--- config.mk ---
export PLATFORM = asap7
export DESIGN_NAME = inst_encoder_loader
export DESIGN_NICKNAME = d
export VERILOG_FILES = /design/src/rtl/inst_encoder_loader.sv
export SDC_FILE = /design/constraint.sdc
export NUM_CORES = 1
export LEC_CHECK = 0
export BUFFER_PORTS_ARGS = -buffer_cell BUFx2_ASAP7_75t_R
export CAP_MARGIN = 10
export CORE_ASPECT_RATIO = 1.2
export CORE_MARGIN = 2.5
export CORE_UTILIZATION = 35
export CORNER = BC
export DETAILED_ROUTE_END_ITERATION = 7
export PLACE_DENSITY_LB_ADDON = 0.08
export SYNTH_ARGS = -nofsm -noshare
export SYNTH_HDL_FRONTEND = slang
export SYNTH_SLANG_ARGS = --single-unit
--- constraint.sdc ---
# times in ps, capacitances in fF
create_clock -name clk_i -period 204 [get_ports clk_i]
set_input_delay 40.8 -clock clk_i [delete_from_list [all_inputs] [get_ports clk_i]]
set_output_delay 40.8 -clock clk_i [all_outputs]
set_load 3 [all_outputs]
--- src/rtl/inst_encoder_loader.sv ---
// Streaming RV32I encoder/loader: packs decoded field bundles into 32-bit instruction words
// and writes them to instruction memory at an auto-incrementing word address.
module inst_encoder_loader #(
    parameter int INST_WIDTH = 32,
    parameter int ADDR_WIDTH = 10,
    parameter int MEM_DEPTH  = 1024
) (
    input  logic                  clk_i,
    input  logic                  rst_ni,
    input  logic                  start_i,
    input  logic [ADDR_WIDTH-1:0] base_addr_i,
    input  logic                  valid_i,
    output logic                  ready_o,
    input  logic [6:0]            opcode_i,
    input  logic [2:0]            funct3_i,
    input  logic [6:0]            funct7_i,
    input  logic [4:0]            rd_i,
    input  logic [4:0]            rs1_i,
    input  logic [4:0]            rs2_i,
    input  logic [31:0]           imm_i,
    input  logic                  last_i,
    output logic                  mem_we_o,
    output logic [ADDR_WIDTH-1:0] mem_addr_o,
    output logic [INST_WIDTH-1:0] mem_wdata_o,
    output logic                  busy_o,
    output logic                  done_o,
    output logic [ADDR_WIDTH:0]   count_o,
    output logic                  err_o,
    output logic [2:0]            dbg_state_o
);

    // Handshake: a bundle is consumed on a rising edge where valid_i and ready_o are both high;
    // ready_o depends only on the FSM state, never on valid_i.
    localparam logic [2:0] S_IDLE  = 3'd0;
    localparam logic [2:0] S_LOAD  = 3'd1;
    localparam logic [2:0] S_WRITE = 3'd2;
    localparam logic [2:0] S_DONE  = 3'd3;
    localparam logic [2:0] S_ERROR = 3'd4;

    localparam logic [6:0] OP_R      = 7'b0110011;
    localparam logic [6:0] OP_IMM    = 7'b0010011;
    localparam logic [6:0] OP_LOAD   = 7'b0000011;
    localparam logic [6:0] OP_JALR   = 7'b1100111;
    localparam logic [6:0] OP_FENCE  = 7'b0001111;
    localparam logic [6:0] OP_SYSTEM = 7'b1110011;
    localparam logic [6:0] OP_STORE  = 7'b0100011;
    localparam logic [6:0] OP_BRANCH = 7'b1100011;
    localparam logic [6:0] OP_LUI    = 7'b0110111;
    localparam logic [6:0] OP_AUIPC  = 7'b0010111;
    localparam logic [6:0] OP_JAL    = 7'b1101111;

    localparam logic [ADDR_WIDTH-1:0] LAST_ADDR = ADDR_WIDTH'(MEM_DEPTH - 1);

    logic [2:0]            r_state;
    logic [ADDR_WIDTH-1:0] r_ptr;
    logic [ADDR_WIDTH:0]   r_count;
    logic [INST_WIDTH-1:0] r_word;
    logic                  r_last;

    logic [INST_WIDTH-1:0] w_word;
    logic                  w_legal;

    always_comb begin
        w_word  = '0;
        w_legal = 1'b1;
        case (opcode_i)
            OP_R:
                w_word = {funct7_i, rs2_i, rs1_i, funct3_i, rd_i, opcode_i};
            OP_IMM: begin
                // Shift-immediates carry funct7 in the upper immediate bits
                if (funct3_i == 3'b001 || funct3_i == 3'b101)
                    w_word = {funct7_i, imm_i[4:0], rs1_i, funct3_i, rd_i, opcode_i};
                else
                    w_word = {imm_i[11:0], rs1_i, funct3_i, rd_i, opcode_i};
            end
            OP_LOAD, OP_JALR, OP_FENCE, OP_SYSTEM:
                w_word = {imm_i[11:0], rs1_i, funct3_i, rd_i, opcode_i};
            OP_STORE:
                w_word = {imm_i[11:5], rs2_i, rs1_i, funct3_i, imm_i[4:0], opcode_i};
            OP_BRANCH: begin
                w_word  = {imm_i[12], imm_i[10:5], rs2_i, rs1_i, funct3_i,
                           imm_i[4:1], imm_i[11], opcode_i};
                w_legal = ~imm_i[0];
            end
            OP_LUI, OP_AUIPC:
                w_word = {imm_i[31:12], rd_i, opcode_i};
            OP_JAL: begin
                w_word  = {imm_i[20], imm_i[10:1], imm_i[11], imm_i[19:12], rd_i, opcode_i};
                w_legal = ~imm_i[0];
            end
            default:
                w_legal = 1'b0;
        endcase
    end

    always_ff @(posedge clk_i or negedge rst_ni) begin
        if (!rst_ni) begin
            r_state <= S_IDLE;
            r_ptr   <= '0;
            r_count <= '0;
            r_word  <= '0;
            r_last  <= 1'b0;
        end else begin
            case (r_state)
                S_IDLE, S_ERROR: begin
                    if (start_i) begin
                        r_state <= S_LOAD;
                        r_ptr   <= base_addr_i;
                        r_count <= '0;
                    end
                end
                S_LOAD: begin
                    if (valid_i) begin
                        if (w_legal) begin
                            r_word  <= w_word;
                            r_last  <= last_i;
                            r_state <= S_WRITE;
                        end else begin
                            r_state <= S_ERROR;
                        end
                    end
                end
                S_WRITE: begin
                    r_count <= r_count + (ADDR_WIDTH+1)'(1);
                    // The pointer saturates at the top word so it never wraps to 0
                    if (r_ptr != LAST_ADDR)
                        r_ptr <= r_ptr + ADDR_WIDTH'(1);
                    if (r_last)
                        r_state <= S_DONE;
                    else if (r_ptr == LAST_ADDR)
                        r_state <= S_ERROR;
                    else
                        r_state <= S_LOAD;
                end
                S_DONE:  r_state <= S_IDLE;
                default: r_state <= S_IDLE;
            endcase
        end
    end

    assign ready_o     = (r_state == S_LOAD);
    assign mem_we_o    = (r_state == S_WRITE);
    assign mem_addr_o  = r_ptr;
    assign mem_wdata_o = r_word;
    assign busy_o      = (r_state == S_LOAD) || (r_state == S_WRITE);
    assign done_o      = (r_state == S_DONE);
    assign count_o     = r_count;
    assign err_o       = (r_state == S_ERROR);
    assign dbg_state_o = r_state;

endmodule

--- asap7_excerpts/config.mk ---
# Some lines of asap7/config.mk
# The design's config.mk overrides what is set with ?=.
export DONT_USE_CELLS          = *x1p*_ASAP7* *xp*_ASAP7*
export DONT_USE_CELLS          += SDF* ICG*
export IO_PLACER_H             ?= M4
export IO_PLACER_V             ?= M5
export MIN_ROUTING_LAYER       ?= M2
export MIN_CLK_ROUTING_LAYER   ?= M4
export MAX_ROUTING_LAYER       ?= M7
--- asap7_excerpts/tech.lef ---
# Some lines of asap7/lef/asap7_tech_1x_201209.lef
LAYER M1
  TYPE ROUTING ;
  DIRECTION VERTICAL ;
  PITCH 0.036 ;
  WIDTH 0.018 ;
END M1
LAYER M2
  TYPE ROUTING ;
  DIRECTION HORIZONTAL ;
  WIDTH 0.018 ;
  PITCH 0.045 0.036 ;
END M2
LAYER M3
  TYPE ROUTING ;
  DIRECTION VERTICAL ;
  PITCH 0.036 ;
  WIDTH 0.018 ;
END M3
LAYER M4
  TYPE ROUTING ;
  DIRECTION HORIZONTAL ;
  PITCH 0.048 ;
  WIDTH 0.024 ;
END M4
LAYER M5
  TYPE ROUTING ;
  DIRECTION VERTICAL ;
  PITCH 0.048 ;
  WIDTH 0.024 ;
END M5
LAYER M6
  TYPE ROUTING ;
  DIRECTION HORIZONTAL ;
  PITCH 0.064 ;
  WIDTH 0.032 ;
END M6
LAYER M7
  TYPE ROUTING ;
  DIRECTION VERTICAL ;
  PITCH 0.064 ;
  WIDTH 0.032 ;
  TYPE ROUTING ;
  DIRECTION VERTICAL ;
END M7
# Some lines of asap7/lef/asap7sc7p5t_28_R_1x_220121a.lef
SITE asap7sc7p5t
  CLASS CORE ;
  SIZE 0.054 BY 0.270 ;
END asap7sc7p5t
--- asap7_excerpts/setRC.tcl ---
# Some lines of asap7/setRC.tcl
# Resistance in kohm and capacitance in fF, per um of wire. Final timing uses extracted values instead.
set_layer_rc -layer M2 -resistance 4.62311E-02 -capacitance 1.84542E-01
set_layer_rc -layer M3 -resistance 3.63251E-02 -capacitance 1.53955E-01
set_layer_rc -layer M4 -resistance 2.03083E-02 -capacitance 1.89434E-01
set_layer_rc -layer M5 -resistance 1.93005E-02 -capacitance 1.71593E-01
set_layer_rc -layer M6 -resistance 1.18619E-02 -capacitance 1.76146E-01
set_layer_rc -layer M7 -resistance 1.25311E-02 -capacitance 1.47030E-01
set_wire_rc -signal -resistance 3.23151E-02 -capacitance 1.73323E-01
set_wire_rc -clock -resistance 5.13971E-02 -capacitance 1.44549E-01
--- asap7_excerpts/cells.lib ---
/* An excerpt, not the whole library; the values are those that the flow read. It holds, for a
   selection of cell families, the type with the most instances after synthesis of run 1. Some cells
   of the worst setup path after layout of run 1 are included. Delay tables are given for some arcs
   of that path, cut to the rows and columns near its slews and loads. The other tables are samples,
   cut to their first index points. All files have the units and conditions of the first. Everything
   else is left out. */
/* asap7/lib/NLDM/asap7sc7p5t_AO_RVT_FF_nldm_211120.lib.gz */
library (asap7sc7p5t_AO_RVT_FF_nldm_211120) {
  delay_model : table_lookup;
  capacitive_load_unit (1,ff);
  leakage_power_unit : "1pW";
  time_unit : "1ps";
  voltage_unit : "1V";
  nom_temperature : 0;
  nom_voltage : 0.77;
  operating_conditions (PVT_0P77V_0C) {
    process : 1;
    temperature : 0;
    voltage : 0.77;
  }
  power_lut_template (power_template_7x7_x1) {
    variable_1 : input_transition_time;
    variable_2 : total_output_net_capacitance;
  }
  cell (AO21x1_ASAP7_75t_R) {
    area : 0.08748;
    leakage_power () {
      value : 82.0151;
    }
    pin (Y) {
      direction : output;
      function : "(A1 * A2) + (B)";
      internal_power () {
        related_pin : "B";
        when : "(!A1 * !A2)";
        rise_power (power_template_7x7_x1) {
          index_1 ("5, 10, 20");
          index_2 ("0.72, 1.44, 2.88");
          values ( \
            "0.124563, 0.130423, 0.135505", \
            "0.118582, 0.123404, 0.128664", \
            "0.11508, 0.119451, 0.125006" \
          );
        }
      }
    }
    pin (A1) {
      direction : input;
      capacitance : 0.620008;
      rise_capacitance : 0.620008;
      fall_capacitance : 0.611597;
    }
    pin (A2) {
      direction : input;
      capacitance : 0.634173;
      rise_capacitance : 0.634173;
      fall_capacitance : 0.634001;
    }
    pin (B) {
      direction : input;
      capacitance : 0.634463;
      rise_capacitance : 0.626818;
      fall_capacitance : 0.634463;
    }
  }
}
/* asap7/lib/NLDM/asap7sc7p5t_INVBUF_RVT_FF_nldm_220122.lib.gz */
library (asap7sc7p5t_INVBUF_RVT_FF_nldm_211120) {
  lu_table_template (delay_template_7x7_x1) {
    variable_1 : input_net_transition;
    variable_2 : total_output_net_capacitance;
  }
  cell (BUFx3_ASAP7_75t_R) {
    area : 0.08748;
    pin (Y) {
      direction : output;
      function : "A";
      timing () {
        related_pin : "A";
        timing_sense : positive_unate;
        timing_type : combinational;
        cell_fall (delay_template_7x7_x1) {
          index_1 ("10, 20");
          index_2 ("2.88, 5.76");
          values ( \
            "15.4008, 18.1104", \
            "18.4813, 21.196" \
          );
        }
      }
    }
    pin (A) {
      direction : input;
      capacitance : 0.693513;
      rise_capacitance : 0.693366;
      fall_capacitance : 0.693513;
    }
  }
  cell (INVx1_ASAP7_75t_R) {
    area : 0.04374;
    leakage_power () {
      value : 32.6162;
    }
    pin (Y) {
      direction : output;
      function : "!A";
    }
    pin (A) {
      direction : input;
      capacitance : 0.683716;
      rise_capacitance : 0.683678;
      fall_capacitance : 0.683716;
    }
  }
  cell (INVx2_ASAP7_75t_R) {
    area : 0.05832;
    pin (Y) {
      direction : output;
      function : "!A";
      timing () {
        related_pin : "A";
        timing_sense : negative_unate;
        timing_type : combinational;
        cell_fall (delay_template_7x7_x1) {
          index_1 ("5, 10");
          index_2 ("1.44, 2.88, 5.76");
          values ( \
            "4.47426, 6.20442, 9.5891", \
            "5.5889, 7.70026, 11.1566" \
          );
        }
      }
    }
    pin (A) {
      direction : input;
      capacitance : 1.32045;
      rise_capacitance : 1.31949;
      fall_capacitance : 1.32045;
    }
  }
}
/* asap7/lib/NLDM/asap7sc7p5t_SIMPLE_RVT_FF_nldm_211120.lib.gz */
library (asap7sc7p5t_SIMPLE_RVT_FF_nldm_250407) {
  lu_table_template (delay_template_7x7) {
    variable_1 : input_net_transition;
    variable_2 : total_output_net_capacitance;
  }
  cell (NAND2x2_ASAP7_75t_R) {
    area : 0.1458;
    pin (Y) {
      direction : output;
      function : "(!A) + (!B)";
      timing () {
        related_pin : "B";
        timing_sense : negative_unate;
        timing_type : combinational;
        cell_rise (delay_template_7x7) {
          index_1 ("5, 10");
          index_2 ("1.44, 2.88");
          values ( \
            "6.34255, 8.44249", \
            "7.92297, 10.0419" \
          );
        }
      }
    }
    pin (A) {
      direction : input;
      capacitance : 2.09909;
      rise_capacitance : 2.09909;
      fall_capacitance : 2.03619;
    }
    pin (B) {
      direction : input;
      capacitance : 2.22176;
      rise_capacitance : 2.21795;
      fall_capacitance : 2.22176;
    }
  }
  cell (OR3x1_ASAP7_75t_R) {
    area : 0.08748;
    pin (Y) {
      direction : output;
      function : "(A) + (B) + (C)";
      timing () {
        related_pin : "A";
        timing_sense : positive_unate;
        timing_type : combinational;
        cell_fall (delay_template_7x7) {
          index_1 ("5, 10, 20");
          index_2 ("0.72, 1.44, 2.88");
          values ( \
            "17.9991, 20.5635, 24.8166", \
            "19.2306, 21.7854, 26.045", \
            "22.079, 24.6317, 28.8915" \
          );
        }
      }
    }
    pin (A) {
      direction : input;
      capacitance : 0.653695;
      rise_capacitance : 0.653695;
      fall_capacitance : 0.652467;
    }
    pin (B) {
      direction : input;
      capacitance : 0.613187;
      rise_capacitance : 0.60146;
      fall_capacitance : 0.613187;
    }
    pin (C) {
      direction : input;
      capacitance : 0.646268;
      rise_capacitance : 0.633163;
      fall_capacitance : 0.646268;
    }
  }
}
/* asap7/lib/NLDM/asap7sc7p5t_SEQ_RVT_FF_nldm_220123.lib */
library (asap7sc7p5t_SEQ_RVT_FF_nldm_220123) {
  lu_table_template (delay_template_7x7) {
    variable_1 : input_net_transition;
    variable_2 : total_output_net_capacitance;
  }
  power_lut_template (passive_power_template_7x1) {
    variable_1 : input_transition_time;
  }
  cell (DFFASRHQNx1_ASAP7_75t_R) {
    area : 0.37908;
    leakage_power () {
      value : 190.671;
    }
    pin (QN) {
      direction : output;
      function : "IQN";
      timing () {
        related_pin : "CLK";
        timing_sense : non_unate;
        timing_type : rising_edge;
        cell_rise (delay_template_7x7) {
          index_1 ("20, 40");
          index_2 ("1.44, 2.88");
          values ( \
            "44.7092, 50.5411", \
            "48.6359, 54.4694" \
          );
        }
      }
    }
    pin (CLK) {
      direction : input;
      capacitance : 0.503152;
      rise_capacitance : 0.503152;
      fall_capacitance : 0.502958;
      internal_power () {
        when : "(!D * !RESETN * !SETN * !QN)";
        rise_power (passive_power_template_7x1) {
          index_1 ("5, 10");
          values ( \
            "0.3345, 0.32966" \
          );
        }
      }
    }
    pin (D) {
      direction : input;
      capacitance : 0.623429;
      rise_capacitance : 0.623429;
      fall_capacitance : 0.620511;
    }
    pin (RESETN) {
      direction : input;
      capacitance : 0.802909;
      rise_capacitance : 0.802909;
      fall_capacitance : 0.800303;
    }
    pin (SETN) {
      direction : input;
      capacitance : 1.16446;
      rise_capacitance : 1.16211;
      fall_capacitance : 1.16446;
    }
    ff (IQN,IQNN) {
      clear : "!SETN";
      clocked_on : "CLK";
      next_state : "!D";
      preset : "!RESETN";
    }
  }
}
---- Yosys cells after proc, flatten, opt, wreduce, memory -nomap -nowiden ----
Index checks and enable logic that the tools add are counted.
word-level totals
  bits in writable memories ............... 0
  latch bits .............................. 0
  output and inout bits ................... 61
  input bits .............................. 79
  word-level logic and storage cells ...... 57
  register bits after elaboration ......... 57
  memory bits (read-only) ................. 0
  memories ................................ 0
operators by class
  bitwise logic cells ..................... 1
  eq/ne operators ......................... 22
  multiply operators ...................... 0
  reduce and logical (&&, ||, !) cells .... 13
  add/subtract/negate cells ............... 2
  divide/modulo/power cells ............... 0
  $lt $le $gt $ge ......................... 0
  mux-type cells .......................... 14
  shift-type cells ........................ 0
operator list
  kind                     count
  $pmux W32 S7             1
  $mux W32                 1
  $eq A7 B7 Y1 const B     4
  $pmux W11 S2             1
  $eq A7 B6 Y1 const B     3
  $mux W10                 2
  $pmux W10 S2             1
  $mux W3                  5
  $eq A7 B5 Y1 const B     2
  $add A11 B1 Y11 const B  1
  $mux W11                 1
  $add A10 B1 Y10 const B  1
  $eq A10 B10 Y1 const B   1
  $ne A10 B10 Y1 const B   1
  $pmux W3 S3              1
  $reduce_or A9 Y1         1
  $eq A7 B2 Y1 const B     1
  $eq A7 B4 Y1 const B     1
  $eq A3 B1 Y1 const B     2
  $eq A3 B2 Y1 const B     2
  $eq A3 B3 Y1 const B     2
  $reduce_and A3 Y1        2
  $reduce_or A2 Y1         3
  $ne A2 B2 Y1 const B     2
  8 further kinds          10

---- Longest topological paths before layout ----
Gate-level depths: netlist of run 1.
  depth after elaboration ................. 6
  depth in mapped cells ................... 9
  gate-level depth less buffers ........... 6

---- Least setup slack after synthesis of run 1 ----
Ideal clock, no wire load.
  path kind ............................... reg2reg
  start point ............................. register r_state[2], in the netlist dbg_state_o[2]
  end point ............................... register r_state[0], in the netlist dbg_state_o[0]
  library setup time ...................... 14.7 ps
  clock period less this slack ............ 232.9 ps
  cell stages (with the launch flop) ...... 9
  slack ................................... -28.9 ps
  arrival ................................. 218.2 ps
  path buffers ............................ 3
  required time ........................... 189.3 ps
  cells stage by stage .................... DFFASRHQNx1 INVx1 OR3x1 BUFx3 INVx1 BUFx3 BUFx2 AO21x1 OA21x2
on the way
  elaborated cells on any way between the ends .. 9
  those cells by class .................... eq/ne: 5; mux: 1; reduce/logical: 3
RTL lines
  element                   line  text
  start: declaration        54    logic [2:0] r_state;
  start signal: assignment  98    r_state <= S_IDLE;
  start signal: assignment  107   r_state <= S_LOAD;
  start signal: assignment  117   r_state <= S_WRITE;
  $eq A3 B2 Y1              -
  named net mem_we_o        22    output logic mem_we_o,
  $pmux W3 S3               104   case (r_state)
The timed path passes the listed nets, and every way through them passes these cells.
A chain may end at the register's enable or synchronous reset.

---- Final worst setup path of run 1 ----
  start point ............................. register r_state[1], in the netlist dbg_state_o[1]
  end point ............................... output busy_o
on the way
  longest elaborated chain between the ends .. 2
  elaborated cells on any way between the ends .. 3
  those cells by class .................... eq/ne: 2; reduce/logical: 1
RTL lines
  element                                       line  text
  $eq A3 B1 Y1 or $eq A3 B2 Y1 (tied branches)  145   assign busy_o = (r_state == S_LOAD) || (r_state == S_WRITE);
  $logic_or A1 B1 Y1 (*)                        145
  end: declaration                              25    output logic busy_o,
Every way passes the cells marked *; elsewhere a longest branch is shown, timed or not.

---- Use of the excerpt's cells after synthesis of run 1 ----
cells by type
  cell                           count  total area (um^2)
  INVx1                          74     3.237
  AO21x1                         65     5.686
  DFFASRHQNx1                    56     21.228
  OR3x1                          18     1.575
  BUFx3                          2      0.175
  INVx2                          1      0.058
  types not in the excerpt (27)  181    19.975
  total                          397    51.934

---- Worst setup path after layout of run 1, arc by arc ----
Extracted parasitics: loads include the wires, and delays are computed at the effective capacitance, not at the whole load.
launch
  path kind ............................... reg2out
  launch clock arrival .................... 45.5 ps
arc by arc
  cell         pins       transitions   wire delay to the input (ps)  input transition (ps)  fanout  output load (fF)  arc delay (ps)  arrival at the output (ps)
  DFFASRHQNx1  CLK to QN  rise to rise  0.0                           23.8                   2       1.72              46.5            92.0
  BUFx3        A to Y     rise to rise  0.1                           20.3                   2       2.23              16.8            108.9
  INVx2        A to Y     rise to fall  0.2                           8.2                    2       1.43              5.2             114.2
  OR3x1        A to Y     fall to fall  0.1                           5.8                    2       1.66              21.3            135.6
  BUFx3        A to Y     fall to fall  0.2                           13.4                   2       3.13              16.6            152.4
  NAND2x2      B to Y     fall to rise  0.2                           8.8                    1       1.61              7.7             160.4
  BUFx6f       A to Y     rise to rise  0.2                           10.1                   1       3.49              12.9            173.5
end of the path
  arrival ................................. 174.2 ps
  required time ........................... 163.2 ps
  slack ................................... -11.0 ps

==> results of run 1 <==
[cells by family (layout without fill, tap and decap cells)]
kind of cell	Yosys count	after routing
flops	56	56
buf+inv	96	314
other cells	1	56
xor+xnor	1	1
compound gates	163	163
simple gates	80	80
[worst max path at each step]
stage                   startpoint  slack (ps)         endpoint
floorplan              opcode_i[5]         -16  mem_wdata_o[31]
finish              dbg_state_o[1]         -11           busy_o
CTS                 dbg_state_o[2]         -14         mem_we_o
global placement       opcode_i[1]         -36   mem_wdata_o[3]
global route        dbg_state_o[1]         -17           busy_o
detailed placement     opcode_i[1]         -39   mem_wdata_o[3]
[cell usage in the layout, fill, tap and decap left out, types with 7 or more instances in the layout]
master       instances
AO21x1              64
AO32x1               7
TIEHIx1             56
BUFx6f              17
INVx1               70
AO22x1              16
OA21x2              41
BUFx3               74
BUFx2              135
DFFASRHQNx1         56
AND3x1              15
AO222x2             11
OR4x1                7
OR3x1               17
[routing by layer]
metal	vias up	part of all wire (%)	GRT usage, %
M6	0	0	0
M2	2569	33	12.1
M7	-	0	0
M4	71	14	4.52
M1	1896	-	-
M3	269	47	12.8
M5	0	5.4	2.51
[metrics by stage]
stage	utilization (%)	worst slack (ps)	TNS, ps
floorplan	-	-15.5	-427
detailed placement	50.2	-38.7	-868
finish	53.6	-11.0	-57.3
CTS	52.2	-14.0	-35.9
global placement	50.2	-35.7	-817
global route	53.6	-17.0	-235
[layout make-up]
class	instances	area [um^2]
Fill cell	842	66.5
Multi-Input combinational cell	244	26.1
Sequential cell	56	21.2
Timing Repair Buffer	231	19.8
Inverter	75	3.38
Tap cell	96	2.80
Tie cell	56	2.45
Clock buffer	6	0.744
Clock inverter	2	0.408
[critical path, stage by stage, from the launching register on]
cell	delay [ps]
DFFASRHQNx1	47
BUFx3	17
INVx2	5
OR3x1	21
BUFx3	17
NAND2x2	8
BUFx6f	13
[flip-flops by register name, indices dropped and copies added, names as in the netlist]
name,cells
r_last,1
mem_addr_o,10
count_o,11
mem_wdata_o,31
dbg_state_o,3
[power groups by stage]
stage / clock [W] / combinational [W] / sequential, W
floorplan: 0 / 0.000772 / 0.000703
global placement: 0 / 0.00120 / 0.000691
detailed placement: 0 / 0.00120 / 0.000691
CTS: 0.000254 / 0.00127 / 0.000678
global route: 0.000265 / 0.00138 / 0.000684
finish: 0.000248 / 0.00131 / 0.000676
[what timing repair did]
action / CTS / global route
setup endpoints to repair: 3 / 43
hold buffers: 1 / 0
gates resized for setup: 19 / 14
pin swaps: 3 / 11
endpoints found under the hold margin: 12 / 0
setup buffers: 10 / 14
gates cloned: 1 / 3
==> results.py, run 1 <==
metrics = {
    "critical_path": {
        "reg2regPathDepth": 8,
        "worstReg2RegEnd": "mem_addr_o[8]",
        "r2r-start": "dbg_state_o[0]",
        "cp.required_ps": 163,
        "start_kind": "flop",
        "worstPathMaxFanout": 2,
        "crit_path_end_kind": "output pin",
        "cp.arrival_ps": 174,
        "regToRegSetupSlack_ps": -4,
        "path_class": "reg2out",
    },
    "timing": {
        "hold_viol": 0,
        "drv_slew": 0,
        "max_freq_mhz": 4650,
        "layout_min_cycle_time_ps": 215,
        "slew_headroom_pct": 82.2,
        "setup_ws_ps": -11.0,
        "rsz0062_at_grt": "yes",
        "fin_skew_ps": 3.49,
        "hold-worst-slack_ps": 6.54,
        "setup_viol": 21,
        "worstMarginPinSlew_ps": 56.8,
        "post-route-period-util_pct": 105,
    },
    "logic_synthesis": {
        "async_flop_share_pct": 100,
        "synth_comb_area_leader": "compound AO/OA/AOI/OAI gates",
        "synth_top_area_cell": "DFFASRHQNx1",
        "ys_top_cells_by_area": "DFFASRHQNx1 41%, AO21x1 11%, OA21x2 8.1%",
        "synth-compound-area-share_pct": 33.9,
        "ys_top_cells_by_count": "74 x INVx1, 65 x AO21x1, 56 x DFFASRHQNx1, 41 x OA21x2, 18 x OR3x1",
        "synth.avg_cell_area_um2": 0.131,
        "yosysTopAreaCellShare_pct": 40.9,
        "yosysWarningCount": 1,
        "syn_inst": 397,
        "synth-main-ff-cell": "DFFASRHQNx1",
        "synthSimpleGateAreaFrac_pct": 14.7,
        "yosysMostFrequentCell": "INVx1",
        "synth_seq_cells": 56,
        "seq_area_frac_synth_pct": 40.9,
        "synth_xor_area_share_pct": 0.309,
        "syn_area_um2": 51.9,
        "synthAdderAreaFrac_pct": 0,
        "synth_cell_types": 33,
    },
    "power": {
        "seqPwrFrac_pct": 30.2,
        "power.leakage_nw": 45.7,
        "p_per_area_nw_per_um2": 29100,
        "power_frac_comb_pct": 58.7,
        "ir_drop_uv": 10400,
        "pwr-share-clk_pct": 11.1,
        "finalPower_w": 0.00224,
        "internal_power_w": 0.00137,
        "p_sw_share_pct": 38.5,
        "switchingPower_w": 0.000861,
    },
    "placement": {
        "dp_cells": 730,
        "gp_congestion": 0.530,
        "place_area_um2": 72.0,
        "hpwl_um": 1390,
        "port_buffers": 139,
    },
    "clock_network": {
        "clk_latency_ps": 47,
        "cts.htree.levels": 2,
        "cts.sinks": 56,
        "path_clk_slew_ps": 24,
        "cts_buffers": 5,
        "cts_tree": "built",
        "clk_path_buf_depth": 2,
        "cts-root-buf": "BUFx4",
    },
    "global_route": {
        "first_global_vias": 4627,
        "track_usage_pct": 6.52,
        "grt_pass1_wl_um": 2480,
        "grt_max_degree": 28,
        "grt-ovfl-total": 0,
    },
    "detailed_routing": {
        "wl_per_cell_um": 2.21,
        "wl_m4_um": 238,
        "vias": 4805,
        "postRouteAntennaNets": 0,
        "wl_m2_um": 564,
        "post_drt_via_cell_ratio": 6.27,
        "dr.pass1.iters": 4,
        "wl_m3_um": 800,
        "drc_errors": 0,
        "drtIter0Drc": 65,
        "wirelength_um": 1690,
    },
    "floorplan": {
        "die_area_um2": 296,
        "start_util_pct": 36.2,
        "io_pins": 140,
        "die_h_um": 18.3,
        "rows": 48,
        "core_um2": 143,
        "dieWidth_um": 16.1,
    },
    "finish": {
        "final_layout_size_suffix_gt1_share_pct": 48.7,
        "area_growth_pct": 48.2,
        "post-route-cell-area_um2": 77.0,
        "final_net_count": 748,
        "diodes": 0,
        "instances_no_fill": 766,
    },
    "worst_hold_path": {
        "hp-class": "in2reg",
        "hold_depth": 3,
        "min_from": "base_addr_i[4]",
        "hold_end": "mem_addr_o[4]",
    },
    "run_status": {
        "failed_checks": "setup timing",
        "status": "finished with violations",
    },
    "job": {
        "drv_cap": 0,
    },
}
(Power assumes the default switching activity.)
==> inputs of run 2 (changes only) <==
--- a/config.mk
+++ b/config.mk
@@ -8,11 +8,12 @@
 export BUFFER_PORTS_ARGS = -buffer_cell BUFx2_ASAP7_75t_R
 export CAP_MARGIN = 10
 export CORE_ASPECT_RATIO = 1.2
-export CORE_MARGIN = 2.5
+export CORE_MARGIN = 1
 export CORE_UTILIZATION = 35
 export CORNER = BC
 export DETAILED_ROUTE_END_ITERATION = 7
 export PLACE_DENSITY_LB_ADDON = 0.08
+export SETUP_SLACK_MARGIN = 2.0
 export SYNTH_ARGS = -nofsm -noshare
 export SYNTH_HDL_FRONTEND = slang
 export SYNTH_SLANG_ARGS = --single-unit
==> run 2 against run 1 <==
Compared with the run above:
- the run still ends with setup timing unresolved
- critical endpoint unchanged
- critical path depth shrank 1
- setup slack lost 0.77 ps
- highest routed layer unchanged
- cell area shrank 3.7%
- total power shrank 4.2%
- clock skew grew 0.74 ps
==> results.py, run 2 (same netlist as run 1, synthesis figures left out) <==
metrics = {
    "critical_path": {
        "regToRegSetupSlack_ps": -5,
        "cp.required_ps": 163,
        "cp-startpoint": "dbg_state_o[0]",
        "worstPathMaxFanout": 2,
        "start_kind": "flop",
        "cp_slowest_cell": "DFFASRHQNx1",
        "path_class": "reg2out",
        "path_cells": "BUFx3 > OR3x1 > BUFx3 > NAND2x1 > BUFx3",
        "cp.arrival_ps": 175,
        "crit_path_end_kind": "output pin",
        "path_common_cell": "BUFx3",
        "r2r-start": "dbg_state_o[0]",
        "cpPeakStageDelay_ps": 48,
    },
    "detailed_routing": {
        "wl_m3_um": 695,
        "post_drt_via_cell_ratio": 6.44,
        "drtIter0Drc": 83,
        "wl_m2_um": 503,
        "postRouteAntennaNets": 0,
        "vias": 4837,
        "wl_m4_um": 115,
        "wl_per_cell_um": 1.85,
        "top_layer_used": "M5",
        "wirelength_um": 1390,
        "dr.pass1.iters": 4,
        "drc_errors": 0,
    },
    "floorplan": {
        "io_pins": 140,
        "die_area_um2": 201,
        "dieWidth_um": 13.1,
        "die_h_um": 15.3,
        "core_um2": 146,
        "start_util_pct": 35.5,
        "rows": 49,
    },
    "timing": {
        "drv_slew": 0,
        "max_freq_mhz": 4630,
        "worstMarginPinSlew_ps": 66.2,
        "setup_viol": 5,
        "setup_ws_ps": -11.8,
        "fin_skew_ps": 4.24,
        "hold_viol": 0,
        "rsz0062_at_grt": "yes",
        "layout_min_cycle_time_ps": 216,
        "slew_headroom_pct": 79.3,
        "post-route-period-util_pct": 106,
    },
    "worst_hold_path": {
        "hp-class": "in2reg",
        "min_from": "base_addr_i[9]",
    },
    "global_route": {
        "track_usage_pct": 8.36,
        "grt-ovfl-total": 0,
        "grt_max_degree": 40,
        "first_global_vias": 4723,
        "grt_pass1_wl_um": 2210,
    },
    "placement": {
        "preCtsSetupSlack_ps": -34.6,
        "gp_congestion": 0.522,
        "hpwl_um": 1110,
        "port_buffers": 139,
    },
    "finish": {
        "multi_input_area_um2": 26.0,
        "largest_reg_flops": 31,
        "diodes": 0,
        "layout_common_cells": "136 x BUFx2, 70 x INVx1, 66 x BUFx3",
        "utilization_pct": 50.6,
        "final_common_cell": "BUFx2",
        "final_layout_size_suffix_gt1_share_pct": 47.2,
        "regArea_um2": 21.2,
        "area_growth_pct": 42.7,
        "fill_cells": 898,
        "final_net_count": 731,
    },
    "run_status": {
        "status": "finished with violations",
        "failed_checks": "setup timing",
    },
    "power": {
        "ir_drop_uv": 11200,
        "p_per_area_nw_per_um2": 28900,
        "power.leakage_nw": 42.1,
        "finalPower_w": 0.00214,
    },
    "clock_network": {
        "cts.sinks": 56,
        "clk_latency_ps": 47,
        "cts_tree": "built",
        "clk_path_buf_depth": 2,
        "path_clk_slew_ps": 23,
        "cts-root-buf": "BUFx4",
        "cts_buffers": 5,
        "cts.htree.levels": 2,
    },
    "job": {
        "drv_cap": 0,
    },
}
## run 2: path summary, 6_finish.rpt
kind | end | cells past startpoint
min in group asynchronous | mem_addr_o[7] | 2
setup reg to reg | mem_addr_o[0] | 9
max in group asynchronous | mem_wdata_o[15] | 3
hold / removal | mem_addr_o[9] | 2
setup / recovery | busy_o | 5
hold reg to reg | mem_wdata_o[2] | 1
## run 2: worst max-delay path: cells and delay by family (launching register included)
kind / cells / cell delay, ps
buf+inv: 3 / 50
simple gates: 2 / 31
flops: 1 / 48
## run 2: final cells by class
type / instances / share of cell area [%]
tap: 98 / 3.86
timing repair inverter: 1 / 0.0787
sequential: 56 / 28.6
clock buffer: 6 / 0.925
clock inverter: 2 / 0.236
timing repair buffer: 213 / 23.3
inverter: 75 / 4.56
multi-input combinational: 244 / 35.1
tie: 56 / 3.31
## run 2: metal layers
metal,GRT usage [%],vias to the layer above
M7,0,-
M4,2.61,83
M3,17.9,273
M2,17.1,2619
M6,0,0
M5,2.96,0
M1,-,1862
## run 2: timing repair
action,in CTS,in global routing
gates resized for setup,14,3
setup buffers,10,6
cloned,1,0
endpoints found under the hold margin,1,0
hold buffers,1,0
pin swaps,5,7
setup endpoints to repair,12,14
## run 2: stage by stage
step,hold slack (ps),cells,area [um^2],TNS (ps)
after global placement,40.0,726,71.4,-860
after floorplan,23.9,452,55.2,-423
after global routing,5.63,751,74.1,-99.3
after CTS,6.48,746,73.7,-27.1
after detailed placement,40.2,726,71.4,-940
final,8.00,751,74.1,-33.7
## run 2: report_power, final
group | internal, W | switching, W | leakage [nW]
Clock | 0.0000885 | 0.000140 | 0.663
Sequential | 0.000607 | 0.0000691 | 6.29
Combinational | 0.000621 | 0.000617 | 35.2
Total | 0.00132 | 0.000826 | 42.1
==> inputs of run 3 (changes only) <==
--- a/config.mk
+++ b/config.mk
@@ -8,12 +8,12 @@
 export BUFFER_PORTS_ARGS = -buffer_cell BUFx2_ASAP7_75t_R
 export CAP_MARGIN = 10
 export CORE_ASPECT_RATIO = 1.2
-export CORE_MARGIN = 1
+export CORE_MARGIN = 0.75
 export CORE_UTILIZATION = 35
 export CORNER = BC
 export DETAILED_ROUTE_END_ITERATION = 7
-export PLACE_DENSITY_LB_ADDON = 0.08
 export SETUP_SLACK_MARGIN = 2.0
+export SKIP_CTS_REPAIR_TIMING = 1
 export SYNTH_ARGS = -nofsm -noshare
 export SYNTH_HDL_FRONTEND = slang
 export SYNTH_SLANG_ARGS = --single-unit
==> run 3 against run 2 <==
Compared with the run above:
- the run still ends with setup timing unresolved
- setup slack lost 0.31 ps
- global-route usage is 0.40 points higher
- sequential power grew 1%
- critical endpoint unchanged
- largest cell class unchanged
==> results.py, run 3 (same netlist as run 1, synthesis figures left out) <==
metrics = {
    "run_status": {
        "status": "finished with violations",
        "failed_checks": "setup timing",
    },
    "detailed_routing": {
        "post_drt_via_cell_ratio": 6.33,
        "wirelength_um": 1380,
        "postRouteAntennaNets": 0,
        "dr.pass1.iters": 4,
        "wl_per_cell_um": 1.81,
        "vias": 4820,
        "drtIter0Drc": 68,
        "drc_errors": 0,
    },
    "worst_hold_path": {
        "hp-class": "in2async",
    },
    "timing": {
        "fin_skew_ps": 3.05,
        "setup_ws_ps": -12.1,
        "setup_viol": 4,
        "slew_headroom_pct": 76.1,
        "worstMarginPinSlew_ps": 76.3,
        "drv_slew": 0,
        "rsz0062_at_grt": "yes",
        "layout_min_cycle_time_ps": 216,
        "max_freq_mhz": 4630,
        "post-route-period-util_pct": 106,
        "hold_viol": 0,
    },
    "floorplan": {
        "dieWidth_um": 12.6,
        "rows": 49,
        "die_h_um": 14.8,
        "io_pins": 140,
        "die_area_um2": 187,
        "start_util_pct": 35.5,
        "core_um2": 146,
    },
    "global_route": {
        "grt_max_degree": 26,
        "first_global_vias": 4640,
        "grt_pass1_wl_um": 2180,
        "grt-ovfl-total": 0,
        "track_usage_pct": 8.75,
    },
    "clock_network": {
        "clk_latency_ps": 45,
        "cts_buffers": 5,
        "cts_tree": "built",
        "cts-root-buf": "BUFx4",
        "path_clk_slew_ps": 22,
        "clk_path_buf_depth": 2,
        "cts.htree.levels": 2,
        "cts.sinks": 56,
    },
    "power": {
        "ir_drop_uv": 9900,
        "p_per_area_nw_per_um2": 28500,
        "finalPower_w": 0.00215,
        "power.leakage_nw": 43.8,
    },
    "finish": {
        "layout_common_cells": "136 x BUFx2, 74 x BUFx3, 71 x INVx1",
        "fill_cells": 837,
        "final_layout_size_suffix_gt1_share_pct": 47.9,
        "final_common_cell": "BUFx2",
        "regArea_um2": 21.2,
        "area_growth_pct": 45.0,
        "diodes": 0,
        "final_net_count": 742,
        "multi_input_area_um2": 26.0,
        "largest_reg_flops": 31,
    },
    "critical_path": {
        "worstPathMaxFanout": 3,
        "path_common_cell": "BUFx3",
        "cpPeakStageDelay_ps": 47,
        "path_class": "reg2out",
        "cp.required_ps": 163,
        "path_cells": "BUFx3 > OR3x1 > BUFx3 > NAND2x2 > BUFx6f",
        "cp.arrival_ps": 175,
        "start_kind": "flop",
        "cp_slowest_cell": "DFFASRHQNx1",
        "crit_path_end_kind": "output pin",
    },
    "placement": {
        "hpwl_um": 1130,
        "port_buffers": 139,
        "preCtsSetupSlack_ps": -28.3,
        "gp_congestion": 0.564,
    },
    "job": {
        "drv_cap": 0,
    },
}
## run 3: critical path: cells and delay by family (launching register included)
kind,cells,cell delay [ps]
buffers and inverters,3,49
AND/OR/NAND/NOR,2,34
flip-flops,1,47
## run 3: metal layers
| metal | up-vias | part of all wire [%] | wire length (um) | GRT usage [%] |
|---|---|---|---|---|
| M2 | 2535 | 36 | 497 | 18.7 |
| M6 | 0 | 0 | 0 | 0 |
| M1 | 1885 | - | - | - |
| M3 | 337 | 51 | 698 | 18.2 |
| M7 | - | 0 | 0 | 0 |
| M4 | 63 | 9.5 | 131 | 2.81 |
| M5 | 0 | 3.9 | 54 | 2.85 |
## run 3: area by class of cell
class / instances / share of cell area (%)
repair buffers: 225 / 24.8
inverters: 75 / 4.45
clock buffers: 6 / 0.774
tie cells: 56 / 3.25
well taps: 98 / 3.79
clock inverters: 2 / 0.232
flip-flops and latches: 56 / 28.2
multi-input cells: 244 / 34.6
## run 3: path summary, 6_finish.rpt
kind                           startpoint             end  slack, ps  cells past startpoint
max                        dbg_state_o[0]          busy_o        -12                      5
min                                rst_ni   mem_addr_o[7]          3                      1
max reg2reg                 mem_addr_o[2]   mem_addr_o[8]       -0.6                      6
min reg2reg                mem_wdata_o[2]  mem_wdata_o[2]         40                      1
max in group asynchronous          rst_ni  mem_wdata_o[1]        144                      2
min in group clk_i         base_addr_i[9]   mem_addr_o[9]          8                      2
## run 3: per-stage QoR
| stage | cells | area, um^2 | hold slack (ps) | utilization (%) | TNS (ps) |
|---|---|---|---|---|---|
| floorplan | 452 | 55.2 | 23.9 | - | -423 |
| global placement | 730 | 71.9 | 39.6 | 49.1 | -764 |
| detailed placement | 730 | 71.9 | 39.8 | 49.1 | -799 |
| CTS | 738 | 72.6 | 4.07 | 49.6 | -92.5 |
| global route | 762 | 75.3 | 2.85 | 51.4 | -62.3 |
| finish | 762 | 75.3 | 2.70 | 51.4 | -29.0 |
## run 3: where the power goes
part           switching (W)  internal [W]  leakage (nW)
logic               0.000618      0.000634          37.0
registers          0.0000770      0.000607          6.29
clock network       0.000136     0.0000727         0.554
total               0.000831       0.00131          43.8
